### config.mk
export PLATFORM = ihp-sg13g2
export DESIGN_NAME = mult_div
export DESIGN_NICKNAME = d
export VERILOG_FILES = /design/src/rtl/mult_div_pkg.sv /design/src/rtl/mult_div_div_step.sv /design/src/rtl/mult_div.sv
export SDC_FILE = /design/constraint.sdc
export NUM_CORES = 1
export LEC_CHECK = 0
export ABC_CLOCK_PERIOD_IN_PS = 8300
export BUFFER_PORTS_ARGS = -buffer_cell sg13g2_buf_4
export CAP_MARGIN = 20
export CORE_MARGIN = 20
export CORE_UTILIZATION = 59
export DETAILED_ROUTE_END_ITERATION = 8
export HOLD_SLACK_MARGIN = 0.03
export PLACE_DENSITY = 0.79
export RECOVER_POWER = 50
export SKIP_CTS_REPAIR_TIMING = 1
export SLEW_MARGIN = 0
export SYNTH_ARGS = -nofsm -noshare
export SYNTH_HDL_FRONTEND = slang
export SYNTH_HIERARCHICAL = 1
export SYNTH_SLANG_ARGS = --single-unit
### constraint.sdc
create_clock -name clock -period 8.3 [get_ports clock]
set_input_delay 1.66 -clock clock [delete_from_list [all_inputs] [get_ports clock]]
set_output_delay 1.66 -clock clock [all_outputs]
set_load 0.05 [all_outputs]
### src/rtl/mult_div_pkg.sv
// mult_div_pkg: shared definitions for the iterative multiply/divide unit.
//   MD_WIDTH          default operand width (iteration count equals width)
//   OP_MULT / OP_DIV  operation codes
//   ST_* / state_e    FSM state encoding
package mult_div_pkg;

    localparam int unsigned MD_WIDTH = 32;

    localparam logic OP_MULT = 1'b0;
    localparam logic OP_DIV  = 1'b1;

    localparam logic [2:0] ST_IDLE = 3'd0;
    localparam logic [2:0] ST_MULT = 3'd1;
    localparam logic [2:0] ST_DIV  = 3'd2;
    localparam logic [2:0] ST_FIN  = 3'd3;
    localparam logic [2:0] ST_ERR  = 3'd4;

    typedef enum logic [2:0] {
        StIdle = ST_IDLE,
        StMult = ST_MULT,
        StDiv  = ST_DIV,
        StFin  = ST_FIN,
        StErr  = ST_ERR
    } state_e;

endpackage

### src/rtl/mult_div_div_step.sv
// mult_div_div_step: one combinational restoring-division iteration on magnitudes.
// Ports:
//   rem_quo       in   2*WIDTH+1  {remainder (WIDTH+1), quotient/dividend shift reg (WIDTH)}
//   divisor       in   WIDTH+1    divisor magnitude
//   rem_quo_next  out  2*WIDTH+1  state after one shift/trial-subtract step
module mult_div_div_step #(
    parameter int unsigned WIDTH = 32
) (
    input  logic [2*WIDTH:0] rem_quo,
    input  logic [WIDTH:0]   divisor,
    output logic [2*WIDTH:0] rem_quo_next
);

    logic [WIDTH:0]   rem;
    logic [WIDTH-1:0] quo;
    logic [WIDTH+1:0] shifted;
    logic [WIDTH+1:0] trial;
    logic             fits;

    assign rem = rem_quo[2*WIDTH:WIDTH];
    assign quo = rem_quo[WIDTH-1:0];

    // Shift the next dividend bit into the remainder; one spare bit keeps the trial sign exact.
    assign shifted = {rem, quo[WIDTH-1]};
    assign trial   = shifted - {1'b0, divisor};
    assign fits    = ~trial[WIDTH+1];

    always_comb begin
        rem_quo_next = {shifted[WIDTH:0], quo[WIDTH-2:0], 1'b0};
        if (fits) begin
            rem_quo_next = {trial[WIDTH:0], quo[WIDTH-2:0], 1'b1};
        end
    end

endmodule

### src/rtl/mult_div.sv
// mult_div: iterative signed multiply/divide unit feeding the HI/LO registers.
// Ports:
//   clock       in   1      system clock, rising edge
//   reset       in   1      asynchronous active-low reset
//   start_mult  in   1      pulse: begin signed a*b (wins over start_div)
//   start_div   in   1      pulse: begin signed a/b
//   a, b        in   WIDTH  operands, latched when leaving idle
//   busy        out  1      operation in progress, through the done/div0 cycle
//   done        out  1      pulse: hi/lo hold the new result
//   div0        out  1      pulse: divisor was zero, hi/lo untouched
//   hi, lo      out  WIDTH  mult: product high/low; div: remainder/quotient
module mult_div
    import mult_div_pkg::*;
#(
    parameter int unsigned WIDTH = MD_WIDTH
) (
    input  logic             clock,
    input  logic             reset,
    input  logic             start_mult,
    input  logic             start_div,
    input  logic [WIDTH-1:0] a,
    input  logic [WIDTH-1:0] b,
    output logic             busy,
    output logic             done,
    output logic             div0,
    output logic [WIDTH-1:0] hi,
    output logic [WIDTH-1:0] lo
);

    localparam int unsigned AccW     = 2 * WIDTH + 1;
    localparam logic [5:0]  LastStep = 6'(WIDTH - 1);

    state_e            state_q, state_d;
    logic [5:0]        cnt_q, cnt_d;
    logic [AccW-1:0]   acc_q, acc_d;
    // Mult: sign-extended multiplicand. Div: divisor magnitude (0x80000000 needs the extra bit).
    logic [WIDTH:0]    opb_q, opb_d;
    logic              a_neg_q, a_neg_d;
    logic              b_neg_q, b_neg_d;
    logic [WIDTH-1:0]  hi_q, hi_d;
    logic [WIDTH-1:0]  lo_q, lo_d;

    logic [WIDTH:0]    booth_upper;
    logic [WIDTH:0]    booth_sum;
    logic [AccW-1:0]   booth_next;
    logic [AccW-1:0]   div_next;
    logic [WIDTH-1:0]  a_mag;
    logic [WIDTH:0]    b_mag;
    logic [WIDTH-1:0]  quo_mag;
    logic [WIDTH-1:0]  rem_mag;
    logic              last_step;

    assign last_step = (cnt_q == LastStep);

    // Booth step: accumulator is {upper(WIDTH), multiplier(WIDTH), q_-1}. The add is done one bit
    // wider so the arithmetic shift keeps the true sign even for a multiplicand of -2^(WIDTH-1).
    assign booth_upper = {acc_q[AccW-1], acc_q[AccW-1 -: WIDTH]};

    always_comb begin
        booth_sum = booth_upper;
        unique case (acc_q[1:0])
            2'b01:   booth_sum = booth_upper + opb_q;
            2'b10:   booth_sum = booth_upper - opb_q;
            default: booth_sum = booth_upper;
        endcase
    end

    assign booth_next = {booth_sum, acc_q[WIDTH:1]};

    mult_div_div_step #(
        .WIDTH (WIDTH)
    ) u_div_step (
        .rem_quo      (acc_q),
        .divisor      (opb_q),
        .rem_quo_next (div_next)
    );

    assign a_mag   = a[WIDTH-1] ? (~a + 1'b1) : a;
    assign b_mag   = b[WIDTH-1] ? ({1'b0, ~b} + 1'b1) : {1'b0, b};
    assign quo_mag = div_next[WIDTH-1:0];
    assign rem_mag = div_next[2*WIDTH-1:WIDTH];

    // Results are written on the final step edge so hi/lo are already valid during the done cycle.
    always_comb begin
        state_d = state_q;
        cnt_d   = cnt_q;
        acc_d   = acc_q;
        opb_d   = opb_q;
        a_neg_d = a_neg_q;
        b_neg_d = b_neg_q;
        hi_d    = hi_q;
        lo_d    = lo_q;

        unique case (state_q)
            StIdle: begin
                cnt_d = '0;
                if (start_mult) begin
                    state_d = StMult;
                    acc_d   = {{WIDTH{1'b0}}, b, 1'b0};
                    opb_d   = {a[WIDTH-1], a};
                end else if (start_div) begin
                    state_d = (b == '0) ? StErr : StDiv;
                    a_neg_d = a[WIDTH-1];
                    b_neg_d = b[WIDTH-1];
                    acc_d   = {{(WIDTH + 1){1'b0}}, a_mag};
                    opb_d   = b_mag;
                end
            end
            StMult: begin
                acc_d = booth_next;
                cnt_d = cnt_q + 6'd1;
                if (last_step) begin
                    state_d = StFin;
                    cnt_d   = '0;
                    hi_d    = booth_next[AccW-1 -: WIDTH];
                    lo_d    = booth_next[WIDTH:1];
                end
            end
            StDiv: begin
                acc_d = div_next;
                cnt_d = cnt_q + 6'd1;
                if (last_step) begin
                    state_d = StFin;
                    cnt_d   = '0;
                    // Quotient truncates toward zero; remainder follows the dividend's sign.
                    lo_d    = (a_neg_q ^ b_neg_q) ? (~quo_mag + 1'b1) : quo_mag;
                    hi_d    = a_neg_q ? (~rem_mag + 1'b1) : rem_mag;
                end
            end
            StFin:   state_d = StIdle;
            StErr:   state_d = StIdle;
            default: state_d = StIdle;
        endcase
    end

    always_ff @(posedge clock or negedge reset) begin
        if (!reset) begin
            state_q <= StIdle;
            cnt_q   <= '0;
            acc_q   <= '0;
            opb_q   <= '0;
            a_neg_q <= 1'b0;
            b_neg_q <= 1'b0;
            hi_q    <= '0;
            lo_q    <= '0;
        end else begin
            state_q <= state_d;
            cnt_q   <= cnt_d;
            acc_q   <= acc_d;
            opb_q   <= opb_d;
            a_neg_q <= a_neg_d;
            b_neg_q <= b_neg_d;
            hi_q    <= hi_d;
            lo_q    <= lo_d;
        end
    end

    assign busy = (state_q != StIdle);
    assign done = (state_q == StFin);
    assign div0 = (state_q == StErr);
    assign hi   = hi_q;
    assign lo   = lo_q;

endmodule

; ---- Yosys cells after proc, flatten, opt, wreduce, memory -nomap -nowiden
; Index checks and enable logic that the tools add are counted.
; Widths: inputs -> output; s select.
[word_totals]
regBits = 173
wordCells = 70
latchBits = 0
rom_bits = 0
memories = 0
ramBits = 0
output_inout_bits = 67
in_bits = 68
[op_classes]
shifts = 0
n_addsub = 8
div = 0
n_eq_ne = 11
n_mul = 0
n_mux = 24
bitwise = 6
reduce_logical = 13
magnitude_cmp = 0
[op_table]
columns = operator, n
row1 = $mux 32, 7
row2 = $mux 65, 3
row3 = $pmux 65 s3, 1
row4 = $not 32->32, 4
row5 = $pmux 32 s2, 2
row6 = $mux 33, 3
row7 = $add 32x1->32 const B, 3
row8 = $pmux 33 s2, 1
row9 = $sub 34x33->34, 1
row10 = $add 32x1->33 const B, 1
row11 = $add 33x33->33, 1
row12 = $sub 33x33->33, 1
row13 = $logic_not 32->1, 1
row14 = $mux 3, 4
row15 = $pmux 6 s2, 1
row16 = $add 6x1->6 const B, 1
row17 = $eq 3x2->1 const B, 2
row18 = $eq 6x5->1 const B, 1
row19 = $mux 6, 1
row20 = $pmux 3 s2, 1
row21 = $reduce_and 2->1, 3
row22 = $reduce_and 3->1, 2
row23 = $reduce_bool 2->1, 3
row24 = $reduce_bool 3->1, 2
row25 = 11 further kinds, 12

; ---- Depth between registers and ports, before layout
; Gate-level depths: netlist of run 1.
[logic_depth]
ltp_word = 7
mapped_depth = 41
ltp_nobuf = 34

; ---- Cells and area by module
; The synthesis of run 1 kept the hierarchy.
[by_module_without_submodules]
columns = mod, n_inst, area_per_inst_um2, cells_per_inst, seq_area_each_um2
row1 = mult_div, 1, 26917.2, 2080, 8475.1
row2 = mult_div_div_step, 1, 3870.0, 377, 0.0

; ---- Worst setup path before layout of run 1
; OpenSTA, ideal clock, no wires.
[synth_timing]
path_type = register to register
startpoint = reg opb_q[4]
endpoint = reg lo_q[31] (netlist: lo[31])
path_stages_with_launch = 40
setup_ns = 0.127
synth_period_minus_slack_ns = 4.665
setup_slack_ns = 3.635
arrival_ns = 4.537
required_time_ns = 8.173
n_path_buf = 7
cell_sequence = dfrbpq_1 > nand2b_2 > a221oi_1 > or3_1 > a221oi_1 > o21ai_1 > a221oi_1 > buf_4 > a21o_1 > a221oi_1 > o21ai_1 > a21oi_2 > xnor2_1 > buf_8 > inv_16 > buf_16 > buf_2 > nor4_2 > [... 4 more ...] > or4_1 > buf_1 > nor3_1 > nor2b_1 > nor2b_2 > nand3b_1 > or2_1 > buf_2 > nor4_2 > nor2b_1 > nor2b_1 > nand2b_1 > or2_1 > buf_1 > nor3_1 > a21oi_1 > xnor2_1 > o21ai_1
[synth_between]
elab_chain_cells = 7
[synth_rtl]
columns = item, line
row1 = from (decl), mult_div.sv:37  ; logic [WIDTH:0] opb_q, opb_d;
row2 = from (signal assigned), mult_div.sv:150  ; opb_q <= opb_d;
row3 = $sub 34x33->34, mult_div_div_step.sv:25  ; assign trial = shifted - {1'b0, divisor};
row4 = $mux 65, mult_div_div_step.sv:30  ; if (fits) begin
row5 = via div_next[0], mult_div.sv:46  ; logic [AccW-1:0] div_next;
row6 = $not 32->32, mult_div.sv:126  ; lo_d = (a_neg_q ^ b_neg_q) ? (~quo_mag + 1'b1) : quo_mag;
row7 = $add 32x1->32, mult_div.sv:126
row8 = $mux 32, mult_div.sv:126
row9 = $mux 32, mult_div.sv:122  ; if (last_step) begin
row10 = $pmux 32 s2, mult_div.sv:94  ; unique case (state_q)
row11 = to (signal assigned), mult_div.sv:154  ; lo_q <= lo_d;
row12 = to (decl), mult_div.sv:41  ; logic [WIDTH-1:0] lo_q, lo_d;
; The timed path passes the listed nets, and every way through them passes these cells. The select of a mux whose other input is x is not followed.
; A chain may end at the register's enable or synchronous reset.

; ---- Worst setup path in the final report of run 1
[layout_timing]
startpoint = reg acc_q[40]
endpoint = reg lo_q[31] (netlist: lo[31])
[layout_between]
elab_chain_cells = 7
[layout_rtl]
columns = item, line
row1 = from (decl), mult_div.sv:35  ; logic [AccW-1:0] acc_q, acc_d;
row2 = from (signal assigned), mult_div.sv:140  ; acc_q <= '0;
row3 = from (signal assigned), mult_div.sv:149  ; acc_q <= acc_d;
row4 = $sub 34x33->34, mult_div_div_step.sv:25
row5 = $mux 65, mult_div_div_step.sv:30
row6 = via div_next[0], mult_div.sv:46
row7 = $not 32->32, mult_div.sv:126
row8 = $add 32x1->32, mult_div.sv:126
row9 = $mux 32, mult_div.sv:126
row10 = $mux 32, mult_div.sv:122
row11 = $pmux 32 s2, mult_div.sv:94
; The timed path passes the listed nets, and every way through them passes these cells. The select of a mux whose other input is x is not followed.

==> results of run 1 <==
==> registers in the layout (all words and copies together) (netlist names) <==
name / count
a_neg_q: 1
b_neg_q: 1
lo: 32
acc_q: 65
hi: 32
cnt_q: 6
state_q: 3
opb_q: 33
==> Yosys cell counts, types with 34 or more instances <==
master	number
sg13g2_xor2_1	86
sg13g2_nor3_1	62
sg13g2_nand2_1	243
sg13g2_a21oi_1	160
sg13g2_inv_1	81
sg13g2_nor2_1	215
sg13g2_a22oi_1	133
sg13g2_buf_1	276
sg13g2_xnor2_1	204
sg13g2_nand2b_1	83
sg13g2_mux2_1	44
sg13g2_o21ai_1	317
sg13g2_nor2b_1	52
sg13g2_nand3_1	34
sg13g2_dfrbpq_1	173
==> per-stage QoR <==
step | hold WS, ps | cell area [um2]
2_1_floorplan | 260 | 30800
3_3_place_gp | 271 | 32000
3_5_place_dp | 272 | 32000
4_1_cts | 280 | 33600
5_1_grt | 291 | 33100
6_report | 277 | 33100
==> final cells by class <==
class / instances / area [um2] / share of cell area, %
clock buffers: 49 / 1500 / 4.55
clock inverters: 13 / 70.8 / 0.214
inverters: 82 / 475 / 1.44
multi-input cells: 1889 / 19300 / 58.5
flip-flops and latches: 173 / 8480 / 25.6
repair buffers: 377 / 3220 / 9.72
==> cells by family (layout without fill, tap and decap cells) <==
logic type	count (synthesis)	in the layout	synth area share [%]
AOI/OAI and AO/OA	662	662	21.1
xor gates and xnor gates	290	290	13.7
buffers and inverters	395	521	9.68
DFF	173	173	27.5
muxes	46	46	2.84
and+or+nand+nor	891	891	25.2
==> worst min-delay path: stages (launching register included) <==
cell and delay, ps:
sg13g2_dfrbpq_1 170, sg13g2_nand2_1 30, sg13g2_o21ai_1 40
==> path summary, 6_finish.rpt <==
check	end	slack, ps	cells past startpoint
min in group asynchronous	acc_q[25]	1570	1
worst min-delay path	hi[21]	280	2
worst max-delay path	lo[31]	2160	35
worst max register to register	lo[31]	2160	35
worst min register to register	hi[21]	280	2
max in group asynchronous	hi[13]	5190	7
==> metal layers <==
layer / part of all wire, % / vias to the layer above
Metal5: 0.050 / -
Metal4: 7.5 / 10
Metal3: 45 / 897
Metal2: 47 / 8141
Metal1: - / 8636
==> implementation parameters, run 1 <==
Parameter                              Value

Routing
  Antenna viol nets, final    0
  WL per Instance    28.1 um
  Vias    17700
  Total length of routed Metal4 wires    5.41 mm
  Total routed wire length on the Metal2 layer    34.2 mm
  Router iterations before antenna repair    7
  Average vias per placed instance    6.85
  Routed length on Metal3    between 30 and 40 mm
  DRC marker count from the first detailed-route iteration    around 1400
  DRC viols    0
  Final WL    72.5 mm

Synth
  Predominant post-synthesis flop cell    sg13g2_dfrbpq_1
  Dominant cell type by area after synthesis    sg13g2_dfrbpq_1
  Library cells used by synthesis    39
  Top area cells in the synthesized netlist    sg13g2_dfrbpq_1, sg13g2_xnor2_1, sg13g2_o21ai_1, sg13g2_buf_1, sg13g2_nand2_1
  Portion of synthesized cell area occupied by the leading cell type    27.5%
  Net count of the mapped netlist    2525
  Count of warnings emitted by yosys    4
  Average cell area after synthesis    roughly 13 um2
  Synth Register Bits    approximately 170
  Synthesized cell area    30800 um2
  Register area share after synthesis    27.5%
  Count of mapped cells out of synthesis    roughly 2500

Global route
  GR Metal3 Demand/Resource    20.7%
  Metal4 layer usage reported by global route    0.553%
  Global-route layer with the greatest usage    Metal2
  Initial antenna violation count    0
  Tot GR Track Use    about 13%
  Leftover overflow at the end of global routing    0
  Wire length of the first global-routing pass    112 mm
  Maximum number of pins on one net before global-route repair    17
  Metal2 Resource Use GR    31.4%
  Via count of the first global-routing pass    16400

Floorplan
  Number of well taps    0
  Horizontal die dimension    268 um
  Placement row count    between 50 and 60
  Height of the die    268 um
  Number of I/O pins    135
  Area enclosed by the die boundary    72100 um2
  Initial core utilization    slightly above 60%
  Standard cell core area    50800 um2

Worst setup path
  Launch point of the worst path    acc_q[40]
  Number of buffer and inverter instances along the worst setup path    5
  Required time of the worst setup path    8550 ps
  Kind of cell with the highest combined delay on the critical path    simple AND/OR/NAND/NOR gates
  Type of destination of the critical path    register
  Worst stage delay on the critical path    590 ps
  Critical path's slowest cell    sg13g2_xnor2_1
  Beginning of the worst register-to-register path    acc_q[40]
  Maximum fanout encountered on the critical timing path    8
  Kind of critical path    register to register
  Most used cell, CP    sg13g2_a221oi_1
  Data arrival time at the worst-slack endpoint    6390 ps
  Worst setup SP type    register

Run status
  Violations in the final reports    fanout limit
  Status    finished with violations

Min path
  Type of the most critical hold path    register to register
  Hold path startpoint    hi[21]

Timing
  Tightest Pin Transition    roughly 760 ps
  Achievable Freq    roughly 160 MHz
  Max Clock Skew    12.4 ps
  Final max-slew violation count    0
  Final cycle utilization of the critical path    74.0%
  Sum of negative setup slack    0 ps
  Count of final setup violators    0
  Final count of hold timing violations    0
  Setup repair after global routing missed its margin    false
  Crit path time final    6140 ps
  Normalized max-slew margin    roughly 70%
  Number of max-fanout violations in the final report    1
  Worst-case setup margin in the final layout    2160 ps

Cells and area
  Syn-to-layout area delta    7.42%
  Share of layout cells above drive strength 1    just over 6%
  Most common cell after layout, fill and taps aside    sg13g2_o21ai_1
  Diode insertion count for antenna repair    0
  Top library cells by usage in the layout, fill and taps aside    sg13g2_o21ai_1, sg13g2_buf_1, sg13g2_nand2_1, sg13g2_nor2_1, sg13g2_xnor2_1
  Non-filler cells, final    2583
  Number of nets at the end of the flow    2640
  Share of the core filled with cells    65.0%
  Number of fill cells    ~2700

CTS
  Clock edge transition at the registers on the reported setup and hold paths    30 ps
  Master cell of the clock root buffer    sg13g2_buf_8
  CTS Buffer Depth    3
  Clock tree from TritonCTS    done
  Number of sinks driven by the clock tree    173
  Clock latency on the worst-skew pair    380 ps
  Deepest level of the CTS H-tree    5
  Total clock buffers created by CTS    49

Place
  IO Port Bufs    134
  Detailed-placement wirelength estimate    between 50 and 60 mm
  Number of placed instances, taps included    approximately 2500
  Post-placement setup slack    2270 ps
  Routability congestion estimate from global placement    0.571

Flow run
  Max-cap violations    0
Power of run 1 is left out: the tool's default activity adds up to more than one toggle a clock period on the data nets, which glitch-free logic cannot reach.
==> run 2, diff against run 1 <==
--- a/config.mk
+++ b/config.mk
@@ -5,14 +5,14 @@
 export SDC_FILE = /design/constraint.sdc
 export NUM_CORES = 1
 export LEC_CHECK = 0
-export ABC_CLOCK_PERIOD_IN_PS = 8300
+export ABC_CLOCK_PERIOD_IN_PS = 5200
 export BUFFER_PORTS_ARGS = -buffer_cell sg13g2_buf_4
 export CAP_MARGIN = 20
 export CORE_MARGIN = 20
-export CORE_UTILIZATION = 59
+export CORE_UTILIZATION = 57
 export DETAILED_ROUTE_END_ITERATION = 8
 export HOLD_SLACK_MARGIN = 0.03
-export PLACE_DENSITY = 0.79
+export PLACE_DENSITY = 0.8
 export RECOVER_POWER = 50
 export SKIP_CTS_REPAIR_TIMING = 1
 export SLEW_MARGIN = 0
==> constraint.sdc (replaced) <==
create_clock -name clock -period 5.2 [get_ports clock]
set_input_delay 1.04 -clock clock [delete_from_list [all_inputs] [get_ports clock]]
set_output_delay 1.04 -clock clock [all_outputs]
set_load 0.05 [all_outputs]
==> run 2 against run 1 <==
Against the previous run: the flow still finishes with violations (fanout limit); fmax grew 22%; sequential share of layout area shrank 0.15 points; routed wire length grew 0.99%; worst hold slack is essentially flat; cell count grew 0.58%; non-clock buffer count grew 15; die area grew 3.0%; flip-flop and latch count is the same; critical path type unchanged; largest cell class unchanged.
==> implementation parameters, run 2 (synthesis gave the netlist of run 1 again) <==
Parameter                              Value

Run status
  Status    finished with violations
  Violations in the final reports    fanout limit

Worst setup path
  Critical path's slowest cell    sg13g2_nor4_2
  Kind of critical path    register to register
  Worst stage delay on the critical path    240 ps
  Required time of the worst setup path    5450 ps
  Data arrival time at the worst-slack endpoint    around 5300 ps
  Worst setup SP type    register
  R2R setup slack    160 ps
  Most used cell, CP    sg13g2_o21ai_1
  Maximum fanout encountered on the critical timing path    7
  Endpoint of the worst register-to-register path    lo[29]
  Beginning of the worst register-to-register path    acc_q[40]
  Depth of the most critical reg-to-reg path    36
  Type of destination of the critical path    register

Place
  IO Port Bufs    134
  Post-placement setup slack    between 100 and 150 ps
  Routability congestion estimate from global placement    0.544
  Detailed-placement wirelength estimate    58.4 mm

Timing
  Final count of hold timing violations    0
  Crit path time final    around 5000 ps
  Normalized max-slew margin    between 70% and 80%
  Count of final setup violators    0
  Max Clock Skew    10.3 ps
  Final cycle utilization of the critical path    96.9%
  Final max-slew violation count    0
  Achievable Freq    199 MHz
  Tightest Pin Transition    628 ps
  Worst-case setup margin in the final layout    163 ps
  Number of max-fanout violations in the final report    1

Floorplan
  Height of the die    between 200 and 300 um
  Horizontal die dimension    272 um
  Initial core utilization    58.6%
  Placement row count    60
  Area enclosed by the die boundary    ~74000 um2
  Standard cell core area    52600 um2
  Number of well taps    0
  Number of I/O pins    ~140

Cells and area
  Top library cells by usage in the layout, fill and taps aside    sg13g2_buf_1, sg13g2_o21ai_1, sg13g2_nand2_1, sg13g2_nor2_1, sg13g2_xnor2_1
  Diode insertion count for antenna repair    0
  Largest register FFs    65
  FF+latch area    8480 um2
  Most common cell after layout, fill and taps aside    sg13g2_buf_1
  Reg with most FFs    acc_q
  Syn-to-layout area delta    8.07%
  Registers with the most flip-flops    acc_q: 65 flops, opb_q: 33 flops
  Number of fill cells    2745
  Area of combinational cells with multiple inputs    19400 um2
  Number of nets at the end of the flow    2655
  Share of layout cells above drive strength 1    6.74%
  Share of the core filled with cells    63.3%

CTS
  Clock latency on the worst-skew pair    380 ps
  Total clock buffers created by CTS    49
  Clock tree from TritonCTS    done
  Clock edge transition at the registers on the reported setup and hold paths    ~30 ps
  Number of sinks driven by the clock tree    173
  Deepest level of the CTS H-tree    5
  Master cell of the clock root buffer    sg13g2_buf_8
  CTS Buffer Depth    3

Global route
  Wire length of the first global-routing pass    113 mm
  Tot GR Track Use    between 10% and 20%
  Initial antenna violation count    0
  Maximum number of pins on one net before global-route repair    17
  Leftover overflow at the end of global routing    0
  Via count of the first global-routing pass    ~17000

Routing
  Average vias per placed instance    6.91
  DRC viols    0
  Vias    roughly 18000
  DRC marker count from the first detailed-route iteration    1391
  Final WL    73.2 mm
  Total routed wire length on the Metal2 layer    34.9 mm
  WL per Instance    28.2 um
  Total length of routed Metal4 wires    5.65 mm
  Routed length on Metal3    32.5 mm
  Router iterations before antenna repair    5
  Antenna viol nets, final    0

Min path
  Type of the most critical hold path    register to register
  Worst hold path endpoint    hi[24]
  Number of instances on the worst hold path    2
  Hold path startpoint    hi[24]

Flow run
  Max-cap violations    0
==> run 2: through the flow <==
stage          hold slack [ps]  std cells  TNS, ps  area [um2]
2_1_floorplan              260       2457        0       30800
3_3_place_gp               273       2528        0       32100
3_5_place_dp               272       2528        0       32100
4_1_cts                    281       2590        0       33600
5_1_grt                    294       2598     -279       33300
6_report                   276       2598        0       33300
==> run 2: final cells by class <==
| type | instances | share of cell area (%) |
|---|---|---|
| clock buffer | 49 | 4.52 |
| clock inverter | 13 | 0.213 |
| inverter | 82 | 1.43 |
| multi-input combinational | 1889 | 58.2 |
| sequential | 173 | 25.5 |
| timing repair buffer | 392 | 10.1 |
==> run 2: critical path, delay by kind of cell (launching register included) <==
family,cells,cell delay (ps)
xor+xnor,2,230
buf+inv,4,410
simple gates,20,2820
flops,1,230
compound gates,10,1230
==> run 2: metal layers <==
metal	global-route usage, %	up-vias	share of wire (%)
Metal1	-	8668	-
Metal2	31.4	8332	48
Metal3	20.1	938	44
Metal4	0.432	26	7.7
Metal5	0	-	0.25
==> run 2: worst max-delay path by stage <==
stage	cells past startpoint	slack [ps]	endpoint	startpoint
after floorplan	39	540	lo[31]	opb_q[4]
after detailed placement	34	110	lo[31]	acc_q[38]
after CTS	34	90	lo[31]	acc_q[38]
after global placement	35	370	lo[29]	opb_q[6]
final	36	160	lo[29]	acc_q[40]
after global routing	35	-100	lo[31]	opb_q[7]
Power of run 2 is left out for the same reason.
==> run 3, diff against run 2 <==
--- a/config.mk
+++ b/config.mk
@@ -8,6 +8,7 @@
 export ABC_CLOCK_PERIOD_IN_PS = 5200
 export BUFFER_PORTS_ARGS = -buffer_cell sg13g2_buf_4
 export CAP_MARGIN = 20
+export CORE_ASPECT_RATIO = 1.5
 export CORE_MARGIN = 20
 export CORE_UTILIZATION = 57
 export DETAILED_ROUTE_END_ITERATION = 8
==> run 3 against run 2 <==
Against the previous run: the flow still finishes with violations (fanout limit); non-clock buffer count up 33; clock skew shrank 1.6 ps; worst hold slack gained 1.3 ps; via count grew 3.0%; sequential share of layout area is 0.71 points lower; flip-flop and latch count did not move; register-to-register slack about the same; first-iteration DRC count rose by 17%; setup slack lost 5.1 ps; utilization up 1.3 points; die area increased by 0.52%.
==> implementation parameters, run 3 (synthesis gave the netlist of run 1 again) <==
Parameter                              Value

Cells and area
  Diode insertion count for antenna repair    0
  Share of layout cells above drive strength 1    7.22%
  Top library cells by usage in the layout, fill and taps aside    sg13g2_buf_1, sg13g2_o21ai_1, sg13g2_nand2_1, sg13g2_nor2_1, sg13g2_xnor2_1
  Registers with the most flip-flops    acc_q: 65 flops, opb_q: 33 flops
  Reg with most FFs    acc_q
  Number of fill cells    about 2700
  Largest register FFs    65
  Syn-to-layout area delta    11.3%
  Most common cell after layout, fill and taps aside    sg13g2_buf_1
  Number of nets at the end of the flow    approximately 2700
  Share of the core filled with cells    around 65%

CTS
  Master cell of the clock root buffer    sg13g2_buf_16
  Clock latency on the worst-skew pair    300 ps
  Clock tree from TritonCTS    done
  Deepest level of the CTS H-tree    5
  Number of sinks driven by the clock tree    173
  Clock edge transition at the registers on the reported setup and hold paths    20 ps
  Total clock buffers created by CTS    around 50
  CTS Buffer Depth    3

Run status
  Violations in the final reports    fanout limit
  Status    finished with violations

Routing
  Vias    about 19000
  Total routed wire length on the Metal2 layer    37.0 mm
  Average vias per placed instance    roughly 7
  Final WL    75.4 mm
  Routed length on Metal3    29.5 mm
  WL per Instance    around 29 um
  Router iterations before antenna repair    5
  DRC marker count from the first detailed-route iteration    ~1600
  Antenna viol nets, final    0
  Total length of routed Metal4 wires    around 8.9 mm
  DRC viols    0

Floorplan
  Placement row count    74
  Initial core utilization    58.1%
  Area enclosed by the die boundary    74600 um2
  Height of the die    325 um
  Number of well taps    0
  Standard cell core area    between 50000 and 60000 um2
  Number of I/O pins    135
  Horizontal die dimension    230 um

Timing
  Crit path time final    5040 ps
  Max Clock Skew    a little under 9 ps
  Final cycle utilization of the critical path    97.0%
  Setup repair after global routing missed its margin    true
  Final count of hold timing violations    0
  Count of final setup violators    0
  Final max-slew violation count    0
  Number of max-fanout violations in the final report    1
  Achievable Freq    198 MHz
  Tightest Pin Transition    614 ps
  Normalized max-slew margin    roughly three quarters

Worst setup path
  Type of destination of the critical path    register
  Required time of the worst setup path    5370 ps
  Worst setup SP type    register
  Data arrival time at the worst-slack endpoint    ~5200 ps
  Depth of the most critical reg-to-reg path    38
  Kind of critical path    register to register
  Maximum fanout encountered on the critical timing path    6
  Worst stage delay on the critical path    250 ps
  Critical path's slowest cell    sg13g2_or4_1
  Most used cell, CP    sg13g2_nor2b_2

Global route
  Wire length of the first global-routing pass    115 mm
  Maximum number of pins on one net before global-route repair    17
  Initial antenna violation count    0
  Leftover overflow at the end of global routing    0
  Tot GR Track Use    13.0%
  Via count of the first global-routing pass    16600

Min path
  Type of the most critical hold path    register to register
  Number of instances on the worst hold path    2

Place
  Routability congestion estimate from global placement    0.546
  IO Port Bufs    between 100 and 150
  Detailed-placement wirelength estimate    a little under 60 mm

Flow run
  Max-cap violations    0
[run 3: worst paths after layout]
kind	start	end	slack [ps]
min in group asynchronous	reset	lo[23]	1290
worst min-delay path	hi[13]	hi[13]	280
worst min register to register	hi[13]	hi[13]	280
max in group asynchronous	reset	hi[25]	2810
worst max register to register	acc_q[38]	lo[29]	160
worst max-delay path	acc_q[38]	lo[29]	160
[run 3: per-layer routing]
| metal | share of wire (%) | global-route usage, % |
|---|---|---|
| Metal5 | 0.12 | 0 |
| Metal3 | 39 | 17.9 |
| Metal4 | 12 | 1.52 |
| Metal2 | 49 | 34.2 |
[run 3: layout make-up]
class	count	area (um2)	area share, %
Multi-Input combinational cell	1889	19400	56.6
Sequential cell	173	8490	24.8
Timing Repair Buffer	425	3590	10.5
Clock buffer	49	2220	6.49
Inverter	82	481	1.40
Clock inverter	13	70.8	0.206
[run 3: metrics by stage]
step	TNS (ps)	instances	setup slack, ps	area [um2]	hold slack, ps
after CTS	-136	2591	-77.8	34300	281
final	0	2631	158	34300	278
after global placement	0	2529	264	32100	273
after floorplan	0	2457	535	30800	260
after global routing	-792	2631	-225	34300	290
after detailed placement	-50.9	2529	-49.2	32100	275
[run 3: worst max-delay path, delay by kind of cell, from the launching register on]
family / cells / cell delay [ps]
xor gates and xnor gates: 2 / 290
DFF: 1 / 220
and+or+nand+nor: 20 / 2640
AOI/OAI and AO/OA: 10 / 1100
buffers and inverters: 6 / 680
Power of run 3 is left out for the same reason.
